### src/rtl/ysyx_22040237_lsu_pkg.sv
// ---------------------------------------------------------------------------
// ysyx_22040237_lsu_pkg
// Shared definitions for the load/store unit: bit positions inside the
// execute-stage LS info bus, FSM state encodings and the access-size code
// passed between the top module and the load-data extractor.
// ---------------------------------------------------------------------------
package ysyx_22040237_lsu_pkg;

  // Bit positions inside ls_info_bus_i.
  localparam int LS_LOAD  = 0;
  localparam int LS_STORE = 1;
  localparam int LS_USIGN = 2;
  localparam int LS_BYTE  = 3;
  localparam int LS_HALF  = 4;
  localparam int LS_WORD  = 5;
  localparam int LS_DW    = 6;

  typedef enum logic [1:0] {
    ST_IDLE = 2'd0,
    ST_REQ  = 2'd1,
    ST_RSP  = 2'd2,
    ST_DONE = 2'd3
  } lsu_state_e;

  // Access size as log2(bytes).
  typedef enum logic [1:0] {
    SZ_B = 2'd0,
    SZ_H = 2'd1,
    SZ_W = 2'd2,
    SZ_D = 2'd3
  } lsu_size_e;

endpackage

### src/rtl/ysyx_22040237_lsu_ext.sv
// ---------------------------------------------------------------------------
// ysyx_22040237_lsu_ext
// Combinational load-data extraction: moves the addressed byte lane of a
// 64-bit memory word down to bit 0, truncates to the access size and sign-
// or zero-extends back to XLEN. Double-word accesses ignore usign.
// Ports:
//   rdata  in  XLEN  raw memory read data (aligned 8-byte line)
//   offset in  3     byte offset of the access within the line
//   size   in  2     access size code (lsu_size_e)
//   usign  in  1     1 = zero-extend, 0 = sign-extend
//   data   out XLEN  extended load result
// ---------------------------------------------------------------------------
module ysyx_22040237_lsu_ext
  import ysyx_22040237_lsu_pkg::*;
#(
  parameter int XLEN = 64
) (
  input  logic [XLEN-1:0] rdata,
  input  logic [2:0]      offset,
  input  logic [1:0]      size,
  input  logic            usign,
  output logic [XLEN-1:0] data
);

  logic [XLEN-1:0] shifted;

  // NOTE: every variable assigned in a combinational block gets a default
  // first, so no path through the case leaves it holding a stale value
  // (which would infer a latch).
  always_comb begin
    shifted = rdata >> {offset, 3'b000};
    data    = shifted;
    case (size)
      SZ_B: data = usign ? {{(XLEN-8){1'b0}}, shifted[7:0]}
                         : {{(XLEN-8){shifted[7]}}, shifted[7:0]};
      SZ_H: data = usign ? {{(XLEN-16){1'b0}}, shifted[15:0]}
                         : {{(XLEN-16){shifted[15]}}, shifted[15:0]};
      SZ_W: data = usign ? {{(XLEN-32){1'b0}}, shifted[31:0]}
                         : {{(XLEN-32){shifted[31]}}, shifted[31:0]};
      SZ_D: data = shifted;
    endcase
  end

endmodule

### src/rtl/ysyx_22040237_lsu.sv
// ---------------------------------------------------------------------------
// ysyx_22040237_lsu
// Multi-cycle load/store unit. Takes a load/store from execute, issues one
// valid/ready request on a 64-bit data-memory port, waits for the response
// and returns extended load data with the destination register. Illegal or
// misaligned accesses skip memory and complete with a one-cycle err_o.
// Ports:
//   clk, rst                     core clock, synchronous active-high reset
//   ls_valid_i, ls_info_bus_i    request qualifier and {dw,word,half,byte,
//                                usign,store,load}
//   addr_i, wdata_i              effective address, right-aligned store data
//   rd_wr_en_i, rd_idx_i         destination passthrough
//   stall_o                      hold fetch/decode/execute
//   wb_valid_o, err_o            one-cycle completion / error pulses
//   rd_wr_en_o, rd_idx_o         registered destination
//   wb_data_o                    extended load data (0 for stores)
//   mem_req_*                    request: valid/ready, we, line address,
//                                lane-shifted wdata, byte strobes
//   mem_rsp_valid_i/rdata_i      response (also acknowledges writes)
// ---------------------------------------------------------------------------
module ysyx_22040237_lsu
  import ysyx_22040237_lsu_pkg::*;
#(
  parameter int XLEN = 64
) (
  input  logic            clk,
  input  logic            rst,
  input  logic            ls_valid_i,
  input  logic [6:0]      ls_info_bus_i,
  input  logic [XLEN-1:0] addr_i,
  input  logic [XLEN-1:0] wdata_i,
  input  logic            rd_wr_en_i,
  input  logic [4:0]      rd_idx_i,
  output logic            stall_o,
  output logic            wb_valid_o,
  output logic            rd_wr_en_o,
  output logic [4:0]      rd_idx_o,
  output logic [XLEN-1:0] wb_data_o,
  output logic            err_o,
  output logic            mem_req_valid_o,
  input  logic            mem_req_ready_i,
  output logic            mem_req_we_o,
  output logic [XLEN-1:0] mem_req_addr_o,
  output logic [XLEN-1:0] mem_req_wdata_o,
  output logic [7:0]      mem_req_wstrb_o,
  input  logic            mem_rsp_valid_i,
  input  logic [XLEN-1:0] mem_rsp_rdata_i
);

  lsu_state_e state;
  lsu_size_e  size_q;
  logic [2:0] offset_q;
  logic       usign_q;
  logic       rd_wr_en_q;

  // Request decode, only meaningful while IDLE.
  logic       is_load, is_store, start, size_ok, illegal, misaligned;
  lsu_size_e  size_d;
  logic [2:0] align_mask;
  logic [7:0] strb_base;

  always_comb begin
    is_load    = ls_info_bus_i[LS_LOAD];
    is_store   = ls_info_bus_i[LS_STORE];
    start      = ls_valid_i & (is_load | is_store);
    size_ok    = 1'b1;
    size_d     = SZ_B;
    align_mask = 3'b000;
    strb_base  = 8'h01;
    // The size field must be strictly one-hot.
    case (ls_info_bus_i[LS_DW:LS_BYTE])
      4'b0001: begin size_d = SZ_B; align_mask = 3'b000; strb_base = 8'h01; end
      4'b0010: begin size_d = SZ_H; align_mask = 3'b001; strb_base = 8'h03; end
      4'b0100: begin size_d = SZ_W; align_mask = 3'b011; strb_base = 8'h0F; end
      4'b1000: begin size_d = SZ_D; align_mask = 3'b111; strb_base = 8'hFF; end
      default: size_ok = 1'b0;
    endcase
    illegal    = ~size_ok | (is_load & is_store);
    misaligned = |(addr_i[2:0] & align_mask);
  end

  // DONE is excluded: the core holds the instruction through DONE and
  // advances on the following cycle when the writeback is consumed.
  assign stall_o = (state == ST_REQ) || (state == ST_RSP) ||
                   ((state == ST_IDLE) && start);

  logic [XLEN-1:0] ext_data;

  ysyx_22040237_lsu_ext #(.XLEN(XLEN)) u_ext (
    .rdata  (mem_rsp_rdata_i),
    .offset (offset_q),
    .size   (size_q),
    .usign  (usign_q),
    .data   (ext_data)
  );

  // NOTE: all state here uses non-blocking assignments so every register
  // sees the pre-edge value of every other, independent of statement order.
  always_ff @(posedge clk) begin
    if (rst) begin
      state           <= ST_IDLE;
      size_q          <= SZ_B;
      offset_q        <= 3'd0;
      usign_q         <= 1'b0;
      rd_wr_en_q      <= 1'b0;
      wb_valid_o      <= 1'b0;
      err_o           <= 1'b0;
      rd_wr_en_o      <= 1'b0;
      rd_idx_o        <= 5'd0;
      wb_data_o       <= '0;
      mem_req_valid_o <= 1'b0;
      mem_req_we_o    <= 1'b0;
      mem_req_addr_o  <= '0;
      mem_req_wdata_o <= '0;
      mem_req_wstrb_o <= 8'h00;
    end else begin
      case (state)
        ST_IDLE: begin
          if (start) begin
            rd_idx_o <= rd_idx_i;
            if (illegal || misaligned) begin
              wb_valid_o <= 1'b1;
              err_o      <= 1'b1;
              rd_wr_en_o <= 1'b0;
              wb_data_o  <= '0;
              state      <= ST_DONE;
            end else begin
              offset_q        <= addr_i[2:0];
              size_q          <= size_d;
              usign_q         <= ls_info_bus_i[LS_USIGN];
              rd_wr_en_q      <= rd_wr_en_i & is_load;
              mem_req_valid_o <= 1'b1;
              mem_req_we_o    <= is_store;
              mem_req_addr_o  <= {addr_i[XLEN-1:3], 3'b000};
              mem_req_wdata_o <= is_store ? (wdata_i << {addr_i[2:0], 3'b000}) : '0;
              mem_req_wstrb_o <= is_store ? (strb_base << addr_i[2:0]) : 8'h00;
              state           <= ST_REQ;
            end
          end
        end
        ST_REQ: begin
          if (mem_req_ready_i) begin
            mem_req_valid_o <= 1'b0;
            state           <= ST_RSP;
          end
        end
        ST_RSP: begin
          if (mem_rsp_valid_i) begin
            wb_valid_o <= 1'b1;
            rd_wr_en_o <= rd_wr_en_q;
            wb_data_o  <= mem_req_we_o ? '0 : ext_data;
            state      <= ST_DONE;
          end
        end
        ST_DONE: begin
          wb_valid_o <= 1'b0;
          err_o      <= 1'b0;
          rd_wr_en_o <= 1'b0;
          wb_data_o  <= '0;
          state      <= ST_IDLE;
        end
        default: state <= ST_IDLE;
      endcase
    end
  end

endmodule

### config.mk
export PLATFORM = ihp-sg13g2
export DESIGN_NAME = ysyx_22040237_lsu
export DESIGN_NICKNAME = d
export VERILOG_FILES = /design/src/rtl/ysyx_22040237_lsu_pkg.sv /design/src/rtl/ysyx_22040237_lsu_ext.sv /design/src/rtl/ysyx_22040237_lsu.sv
export SDC_FILE = /design/constraint.sdc
export NUM_CORES = 1
export LEC_CHECK = 0
export ABC_AREA = 1
export BUFFER_PORTS_ARGS = -buffer_cell sg13g2_buf_4
export CORE_MARGIN = 20
export CORE_UTILIZATION = 40
export CTS_CLUSTER_SIZE = 4
export DETAILED_ROUTE_END_ITERATION = 7
export PLACE_DENSITY_LB_ADDON = 0.12
export SLEW_MARGIN = 20
export SYNTH_ARGS = -nofsm -noshare
export SYNTH_HDL_FRONTEND = slang
export SYNTH_SLANG_ARGS = --single-unit
### constraint.sdc
create_clock -name clk -period 3.7 [get_ports clk]
set_input_delay 0.555 -clock clk [delete_from_list [all_inputs] [get_ports clk]]
set_output_delay 0.555 -clock clk [all_outputs]
set_load 0.03 [all_outputs]
# --- After elaboration in Yosys (flattened, before gate mapping) ---
# Cells that the tools add are included.
# Widths: inputs -> output; s select.
totals:
  ff_bits: 216
  out_inout_bits: 211
  input_bits: 210
op_classes:
  n_eq_ne: 15
  reduce_logical: 17
  muxes: 33
  shifts: 3
  n_bitwise: 8
ops:
  columns: ["cell", "n"]
  rows:
  - ["$mux 64", 8]
  - ["$pmux 64 s4", 1]
  - ["$pmux 64 s3", 1]
  - ["$shl 64x6->64", 1]
  - ["$shr 64x6->64", 1]
  - ["$pmux 8 s3", 1]
  - ["$mux 1", 10]
  - ["$pmux 3 s3", 1]
  - ["$reduce_and 3->1", 3]
  - ["$eq 2x2->1 const B", 4]
  - ["$mux 2", 4]
  - ["$mux 8", 1]
  - ["$ne 2x2->1 const B", 4]
  - ["$pmux 2 s4", 1]
  - ["$reduce_and 4->1", 2]
  - ["$shl 8x3->8", 1]
  - ["$pmux 1 s3", 2]
  - ["$pmux 2 s3", 1]
  - ["$eq 2x1->1 const B", 2]
  - ["$eq 4x1->1 const B", 1]
  - ["$eq 4x2->1 const B", 1]
  - ["$eq 4x3->1 const B", 1]
  - ["$eq 4x4->1 const B", 1]
  - ["$logic_not 2->1", 2]
  - ["13 further kinds", 21]

# --- Longest topological paths before layout ---
# Gate-level depths: netlist of run 1.
depth:
  word_depth: 9
  ltp_mapped: 14
  mapped_depth_nobuf: 11

# --- By module ---
# Synthesis of run 1 repeated with hierarchy kept, for this count alone.
unflattened:
  hier_cells: 2155
  hier_area_um2: 26579.0
modules_own_cells:
  columns: ["mod", "instances", "area_each_um2", "seq_area_each_um2", "cells_each"]
  rows:
  - ["ysyx_22040237_lsu", 1, 22431.3, 10581.6, 1687]
  - ["ysyx_22040237_lsu_ext", 1, 4147.7, 0.0, 468]

# --- Worst setup path after synthesis of run 1 ---
# OpenSTA, ideal clock, no wires.
synth_timing:
  path_type: "in2reg"
  startpoint: "input ls_info_bus_i[1]"
  endpoint: "register mem_req_wstrb_o[2]"
  n_path_buf: 4
  arrival_ns: 1.517
  setup_ns: 0.128
  setup_slack_ns: 2.055
  path_stages: 13
  cell_sequence: "buf_4 > inv_2 > o21ai_1 > inv_1 > nand2_1 > nor2_2 > nand3_1 > nor2b_2 > buf_2 > buf_16 > buf_8 > nand4_1 > a21oi_1"
synth_via:
  elab_chain_len: 5
synth_rtl:
  columns: ["item", "line_no", "text"]
  rows:
  - ["start: declaration", "ysyx_22040237_lsu.sv:29", "input logic [6:0] ls_info_bus_i,"]
  - ["$and 1x1->1", "ysyx_22040237_lsu.sv:78", "illegal = ~size_ok | (is_load & is_store);"]
  - ["$or 1x1->1", "ysyx_22040237_lsu.sv:78", null]
  - ["$logic_or 1x1->1", "ysyx_22040237_lsu.sv:121", "if (illegal || misaligned) begin"]
  - ["$not 1->1 (no source line)", null, null]
  - ["$reduce_and 3->1 (no source line)", null, null]
  - ["end signal: assignment", "ysyx_22040237_lsu.sv:136", "mem_req_wstrb_o <= is_store ? (strb_base << addr_i[2:0]) : 8'h00;"]
  - ["end: declaration", "ysyx_22040237_lsu.sv:45", "output logic [7:0] mem_req_wstrb_o,"]
# Several ways; a longest one is shown, not always the timed one.
# A chain may end at the register's enable or synchronous reset.

# --- Worst setup path after layout of run 1 ---
layout_timing:
  startpoint: "input ls_info_bus_i[4]"
  endpoint: "register wb_data_o[62]"
layout_via:
  elab_chain_len: 8
layout_rtl:
  columns: ["item", "line_no", "text"]
  rows:
  - ["$eq 4x4->1, or another cell as far along", "ysyx_22040237_lsu.sv:71", "case (ls_info_bus_i[LS_DW:LS_BYTE])"]
  - ["$reduce_or 4->1 (no source line)", null, null]
  - ["$mux 1", "ysyx_22040237_lsu.sv:71", null]
  - ["$not 1->1", "ysyx_22040237_lsu.sv:78", null]
  - ["$or 1x1->1", "ysyx_22040237_lsu.sv:78", null]
  - ["$logic_or 1x1->1 (*)", "ysyx_22040237_lsu.sv:121", null]
  - ["$ne 2x1->1 (no source line) (*)", null, null]
  - ["$reduce_and 4->1 (no source line) (*)", null, null]
  - ["end signal: assignment", "ysyx_22040237_lsu.sv:151", "wb_data_o <= mem_req_we_o ? '0 : ext_data;"]
  - ["end: declaration", "ysyx_22040237_lsu.sv:38", "output logic [XLEN-1:0] wb_data_o,"]
# Every way passes the cells marked *; elsewhere a longest branch is shown, timed or not.

==> results.json, run 1 <==
{
  "nNetsFinal": 2763,
  "cpMostUsedCell": "nand3_1",
  "cp_max_fo": 8,
  "power_density_nw_per_um2": 218,
  "max_freq_ghz": 0.410,
  "postSynthCellCount": 1803,
  "n_tap_cell": 0,
  "p_leak_nw": 1880,
  "setup_tns_ns": 0,
  "holdCritPathClass": "reg2reg",
  "yosysUniqueCellTypes": 33,
  "grt_max_degree": 9,
  "ant_nets": 0,
  "arrival_ns": 2.64,
  "port_buffers": 417,
  "post_drt_wl_per_cell_um": 29.2,
  "wirelength_um": 74400,
  "critPathMaxStageDelay_ns": 0.37,
  "worstSetupStartpointType": "primary input",
  "required_ns": 3.90,
  "die_y_um": 289,
  "final_util_pct": 57.0,
  "grt_pass1_wl_um": 109000,
  "drv_fanout": 0,
  "die-area_um2": 83500,
  "ctsHoldBuffers": 0,
  "ys_seq_elements": 216,
  "max_slew_margin_pct": 85.1,
  "post-route-period-util_pct": 66.0,
  "dp_hpwl_um": 63200,
  "cp.buffers_inverters": 5,
  "grt_pass1_vias": 14485,
  "rows": 65,
  "cts_tree": "done",
  "grt_usage_pct": 11.4,
  "coreArea_um2": 61100,
  "fillCellCount": 3477,
  "postCtsSetupRepairBufs": 0,
  "grt_remaining_overflow": 0,
  "clockBufferDepth": 3,
  "vias": 14216,
  "gp_congestion": 0.613,
  "clk_pin_slew_worst_paths_ns": 0.02,
  "cts_inserted_buffers": 63,
  "layout_common_cells": "buf_4 (417), nand2_1 (367), a21oi_1 (218), dfrbpq_1 (216), tiehi (216)",
  "cp_cell_sequence": "buf_4 > inv_4 > nand2_2 > nor2_2 > nor2_2 > nand3_1 > nand3_1 > nand3_1 > nor2b_2 > buf_1 > buf_2 > buf_1 > nand2_2 > a21oi_2",
  "layout_commonest_cell": "buf_4",
  "avgSynthCellArea_um2": 13.7,
  "finalHoldViolations": 0,
  "synth.largest_area_cell": "dfrbpq_1",
  "critPathSlowestCell": "nand3_1",
  "ys_warn_count": 1,
  "floorplan.initialDensity_pct": 40.6,
  "setup_violations": 0,
  "finalCriticalPeriod_ns": 2.44,
  "tightest_slew_ns": 0.374,
  "ys_top_cells_by_area": "dfrbpq_1 (43%), nand2_1 (11%), a21oi_1 (8.0%)",
  "status": "finished clean",
  "drt-initial-drc-count": 808,
  "synth_area_um2": 24800,
  "ir_worst_vdd_mv": 5.86,
  "antenna_cells": 0,
  "endpoint_kind": "register",
  "drv_cap": 0,
  "ioPinCount": 421,
  "path_class": "in2reg",
  "clock-root-buffer": "buf_8",
  "clk_latency_ns": 0.33,
  "antenna_found_initial": 0,
  "timing.hold.ws_ns": 0.288,
  "report.final.slew_viol_count": 0,
  "area_growth_pct": 40.6,
  "die_w_um": 289,
  "numClockSinks": 216,
  "fin_skew_ns": 0.00889,
  "dr.pass1.iters": 5,
  "viasPerCell": 5.57,
  "grt_setup_unrepaired": "false",
  "synth_top_area_share_pct": 42.7,
  "layout-drive-gt1-share_pct": 24.7,
  "multi_input_area_um2": 11500,
  "seqCellArea_um2": 10600,
  "h-tree-depth": 3,
  "route.detailed.drc": 0,
  "yosysSeqAreaShare_pct": 42.7,
  "cts-resized-gates": 0,
  "crit_family": "simple AND/OR/NAND/NOR gates"
}
## cell usage after synthesis (all sizes together)
| cell | count |
|---|---|
| and2 | 7 |
| tiehi | 1 |
| nand4 | 6 |
| inv | 159 |
| buf | 152 |
| nand2b | 46 |
| a21o | 6 |
| a21oi | 279 |
| nor2 | 88 |
| nand3b | 3 |
| tielo | 1 |
| a22oi | 32 |
| o21ai | 171 |
| nand2 | 430 |
| nor2b | 6 |
| nor3 | 18 |
| nand3 | 164 |
| nor4 | 1 |
| dfrbpq | 216 |
| and3 | 3 |
| mux2 | 14 |
## worst reg2reg max path, stage delays in order, from the launching register on
cell	delay, ns
dfrbpq_1	0.25
nor2_2	0.10
o21ai_1	0.06
inv_1	0.05
nand2_1	0.05
nor2_2	0.05
nand3_1	0.13
nand3_1	0.37
nor2b_2	0.25
buf_1	0.22
buf_2	0.20
buf_1	0.25
nand2_2	0.10
a21oi_2	0.07
## final cells by class
class / instances / area share [%]
multi-input cells: 1274 / 33.0
clock buffers: 65 / 7.90
repair buffers: 620 / 21.6
flip-flops and latches: 216 / 30.4
tie cells: 219 / 4.56
inverters: 159 / 2.57
## power by group
group          internal (mW)  switching (mW)
clock                   2.35           0.911
combinational          0.384           0.622
sequential              3.30          0.0430
total                   6.03            1.58
## final timing paths
kind                                  startpoint             to  slack, ns  cells after the start
worst max-delay path            ls_info_bus_i[4]  wb_data_o[62]       1.26                     14
worst min-delay path                 rd_idx_o[1]    rd_idx_o[1]       0.29                      2
worst max register to register          state[0]  wb_data_o[62]       1.44                     13
worst min register to register       rd_idx_o[1]    rd_idx_o[1]       0.29                      2
## flip-flops by register name, summed over array words and instances, names as in the netlist
signal	count
err_o	1
mem_req_wstrb_o	8
offset_q	3
mem_req_wdata_o	64
rd_wr_en_q	1
rd_wr_en_o	1
rd_idx_o	5
mem_req_valid_o	1
state	2
wb_data_o	64
usign_q	1
wb_valid_o	1
mem_req_addr_o	61
size_q	2
mem_req_we_o	1
## cell families (layout without fill, tap and decap cells)
logic type      count (synthesis)  in the layout  share of synthesized area, %
buf+inv                       311            844                          10.9
compound gates                488            488                          19.5
flops                         216            216                          42.7
other cells                     2            219                        0.0586
mux                            14             14                          1.03
simple gates                  772            772                          25.8
## layer usage
layer,GRT usage (%),routed length (um),vias up
Metal1,-,-,7396
Metal2,28.9,39000,6407
Metal3,17.7,32300,411
Metal4,0.379,3120,2
Metal5,0,14,-
## through the flow
step	worst slack, ns	total power, mW	area (um^2)	std cells
3_3_place_gp	1.02	4.35	32100	2488
6_report	1.26	7.61	34800	2553
2_1_floorplan	2.06	3.98	26400	2020
5_1_grt	1.13	7.84	34800	2553
3_5_place_dp	0.954	4.36	32100	2488
4_1_cts	1.31	7.64	34800	2553
Power figures use the tool's default switching activity.
==> run 2: changes to the inputs <==
==> constraint.sdc (replaced) <==
create_clock -name clk -period 2.15 [get_ports clk]
set_input_delay 0.3225 -clock clk [delete_from_list [all_inputs] [get_ports clk]]
set_output_delay 0.3225 -clock clk [all_outputs]
set_load 0.03 [all_outputs]
==> run 2 against run 1 <==
Compared with the run above:
- sequential cell count unchanged
- clock skew up 0.0095 ns
- critical path depth down 2
- power up 73%
- non-clock buffer count up 23
- sequential power up 72%
- largest power group unchanged
==> results.json, run 2 (synthesis results as in run 1) <==
{
  "required_ns": 2.34,
  "clk_pin_slew_worst_paths_ns": 0.02,
  "die_w_um": 289,
  "fillCellCount": 3509,
  "tightest_slew_ns": 0.404,
  "drt-initial-drc-count": 813,
  "multi_input_area_um2": 11500,
  "viasPerCell": 5.56,
  "path_class": "reg2reg",
  "route.detailed.drc": 0,
  "seq_power_share_pct": 43.7,
  "dr.pass1.iters": 5,
  "ioPinCount": 421,
  "dp_hpwl_um": 63000,
  "die-area_um2": 83500,
  "r2r-end": "wb_data_o[37]",
  "n_tap_cell": 0,
  "die_y_um": 289,
  "dp_slack_ns": 0.192,
  "worstSetupStartpointType": "register",
  "min_path_cells": 3,
  "switchingPower_mw": 2.74,
  "max_freq_ghz": 0.539,
  "cp.buffers_inverters": 4,
  "setup_violations": 0,
  "drv_fanout": 0,
  "r2r-start": "offset_q[0]",
  "antenna_cells": 0,
  "ant_nets": 0,
  "fin_skew_ns": 0.0184,
  "layout_common_cells": "buf_4 (417), nand2_1 (367), a21oi_1 (218), dfrbpq_1 (216), tiehi (216)",
  "nNetsFinal": 2786,
  "ff2ff_path_depth": 12,
  "timing.hold.ws_ns": 0.157,
  "antenna_found_initial": 0,
  "clk_latency_ns": 0.34,
  "rows": 65,
  "grt_remaining_overflow": 0,
  "h-tree-depth": 3,
  "critPathSlowestCell": "dfrbpq_1",
  "post_drt_wl_per_cell_um": 28.9,
  "power_density_nw_per_um2": 375,
  "grt_setup_unrepaired": "false",
  "drv_cap": 0,
  "p_leak_nw": 1860,
  "holdCritPathClass": "in2reg",
  "vias": 14334,
  "numClockSinks": 216,
  "crit_family": "simple AND/OR/NAND/NOR gates",
  "cts_tree": "done",
  "layout-drive-gt1-share_pct": 25.2,
  "seqCellArea_um2": 10600,
  "gp_congestion": 0.613,
  "reg2reg_setup_slack_ns": 0.30,
  "p_clk_share_pct": 42.9,
  "endpoint_kind": "register",
  "cts_inserted_buffers": 63,
  "clock-root-buffer": "buf_8",
  "report.final.slew_viol_count": 0,
  "grt_max_degree": 9,
  "cp_max_fo": 8,
  "wirelength_um": 74400,
  "hold_path_end": "mem_req_addr_o[22]",
  "dpl_cell_area_um2": 32300,
  "finalCriticalPeriod_ns": 1.85,
  "ir_worst_vdd_mv": 7.97,
  "largestRegisters": "mem_req_wdata_o (64), wb_data_o (64), mem_req_addr_o (61)",
  "combPwrFrac_pct": 13.4,
  "ctsHoldBuffers": 0,
  "internal_power_mw": 10.4,
  "grt_pass1_vias": 14319,
  "layout_commonest_cell": "buf_4",
  "port_buffers": 417,
  "setup_slack_ns": 0.296,
  "status": "finished clean",
  "cp_cell_sequence": "inv_8 > buf_1 > nand2_1 > nand3_1 > nand3_1 > a21oi_1 > nor2_2 > buf_1 > buf_1 > nand3_1 > nand2_2 > a21oi_2",
  "post-route-period-util_pct": 86.2,
  "coreArea_um2": 61100,
  "finalHoldViolations": 0,
  "critPathMaxStageDelay_ns": 0.29,
  "postCtsSetupRepairBufs": 0,
  "setup_tns_ns": 0,
  "grt_pass1_wl_um": 109000,
  "hold_start": "addr_i[22]",
  "clockBufferDepth": 3,
  "area_growth_pct": 41.5,
  "fin_area_um2": 35100,
  "p_sw_share_pct": 20.8,
  "cts-resized-gates": 0,
  "max_slew_margin_pct": 83.9,
  "floorplan.initialDensity_pct": 40.6,
  "arrival_ns": 2.05,
  "grt_usage_pct": 11.4
}
run 2: how the worst max path moves through the flow:
stage	endpoint	depth (start not counted)	start
3_5_place_dp	wb_data_o[16]	13	ls_info_bus_i[3]
5_1_grt	wb_data_o[53]	12	offset_q[0]
4_1_cts	wb_data_o[28]	12	offset_q[0]
3_3_place_gp	wb_data_o[5]	14	ls_info_bus_i[6]
6_report	wb_data_o[37]	12	offset_q[0]
2_1_floorplan	mem_req_wstrb_o[2]	13	ls_info_bus_i[1]
run 2: area by class of cell:
class                      count  area share, %
multi-input combinational   1274           32.7
sequential                   216           30.2
clock buffer                  65           7.85
inverter                     159           2.56
tie                          219           4.53
timing repair buffer         643           22.2
run 2: metal layers:
layer	wire, um	GRT usage [%]	part of all wire [%]
Metal5	45	0	0.060
Metal4	2590	0.0564	3.5
Metal3	32300	17.7	43
Metal2	39400	29.0	53
run 2: power by group through the flow:
| stage | Combinational, mW | Clock (mW) | Sequential (mW) |
|---|---|---|---|
| CTS | 1.76 | 5.69 | 5.75 |
| finish | 1.76 | 5.64 | 5.75 |
| global placement | 1.74 | 0 | 5.79 |
| detailed placement | 1.75 | 0 | 5.79 |
| floorplan | 0.955 | 0 | 5.90 |
| global route | 1.92 | 5.85 | 5.76 |
run 2: worst reg2reg max path, delay by kind of cell (launching register included):
kind,cells,stage delay (ns)
flops,1,0.29
simple gates,6,0.70
compound gates,2,0.18
buf+inv,4,0.57
run 2: stage by stage:
step,utilization [%],total power [mW],cells
floorplan,-,6.85,2020
global placement,52.9,7.53,2510
detailed placement,52.9,7.54,2511
CTS,57.4,13.2,2576
global route,57.4,13.5,2576
finish,57.4,13.2,2576
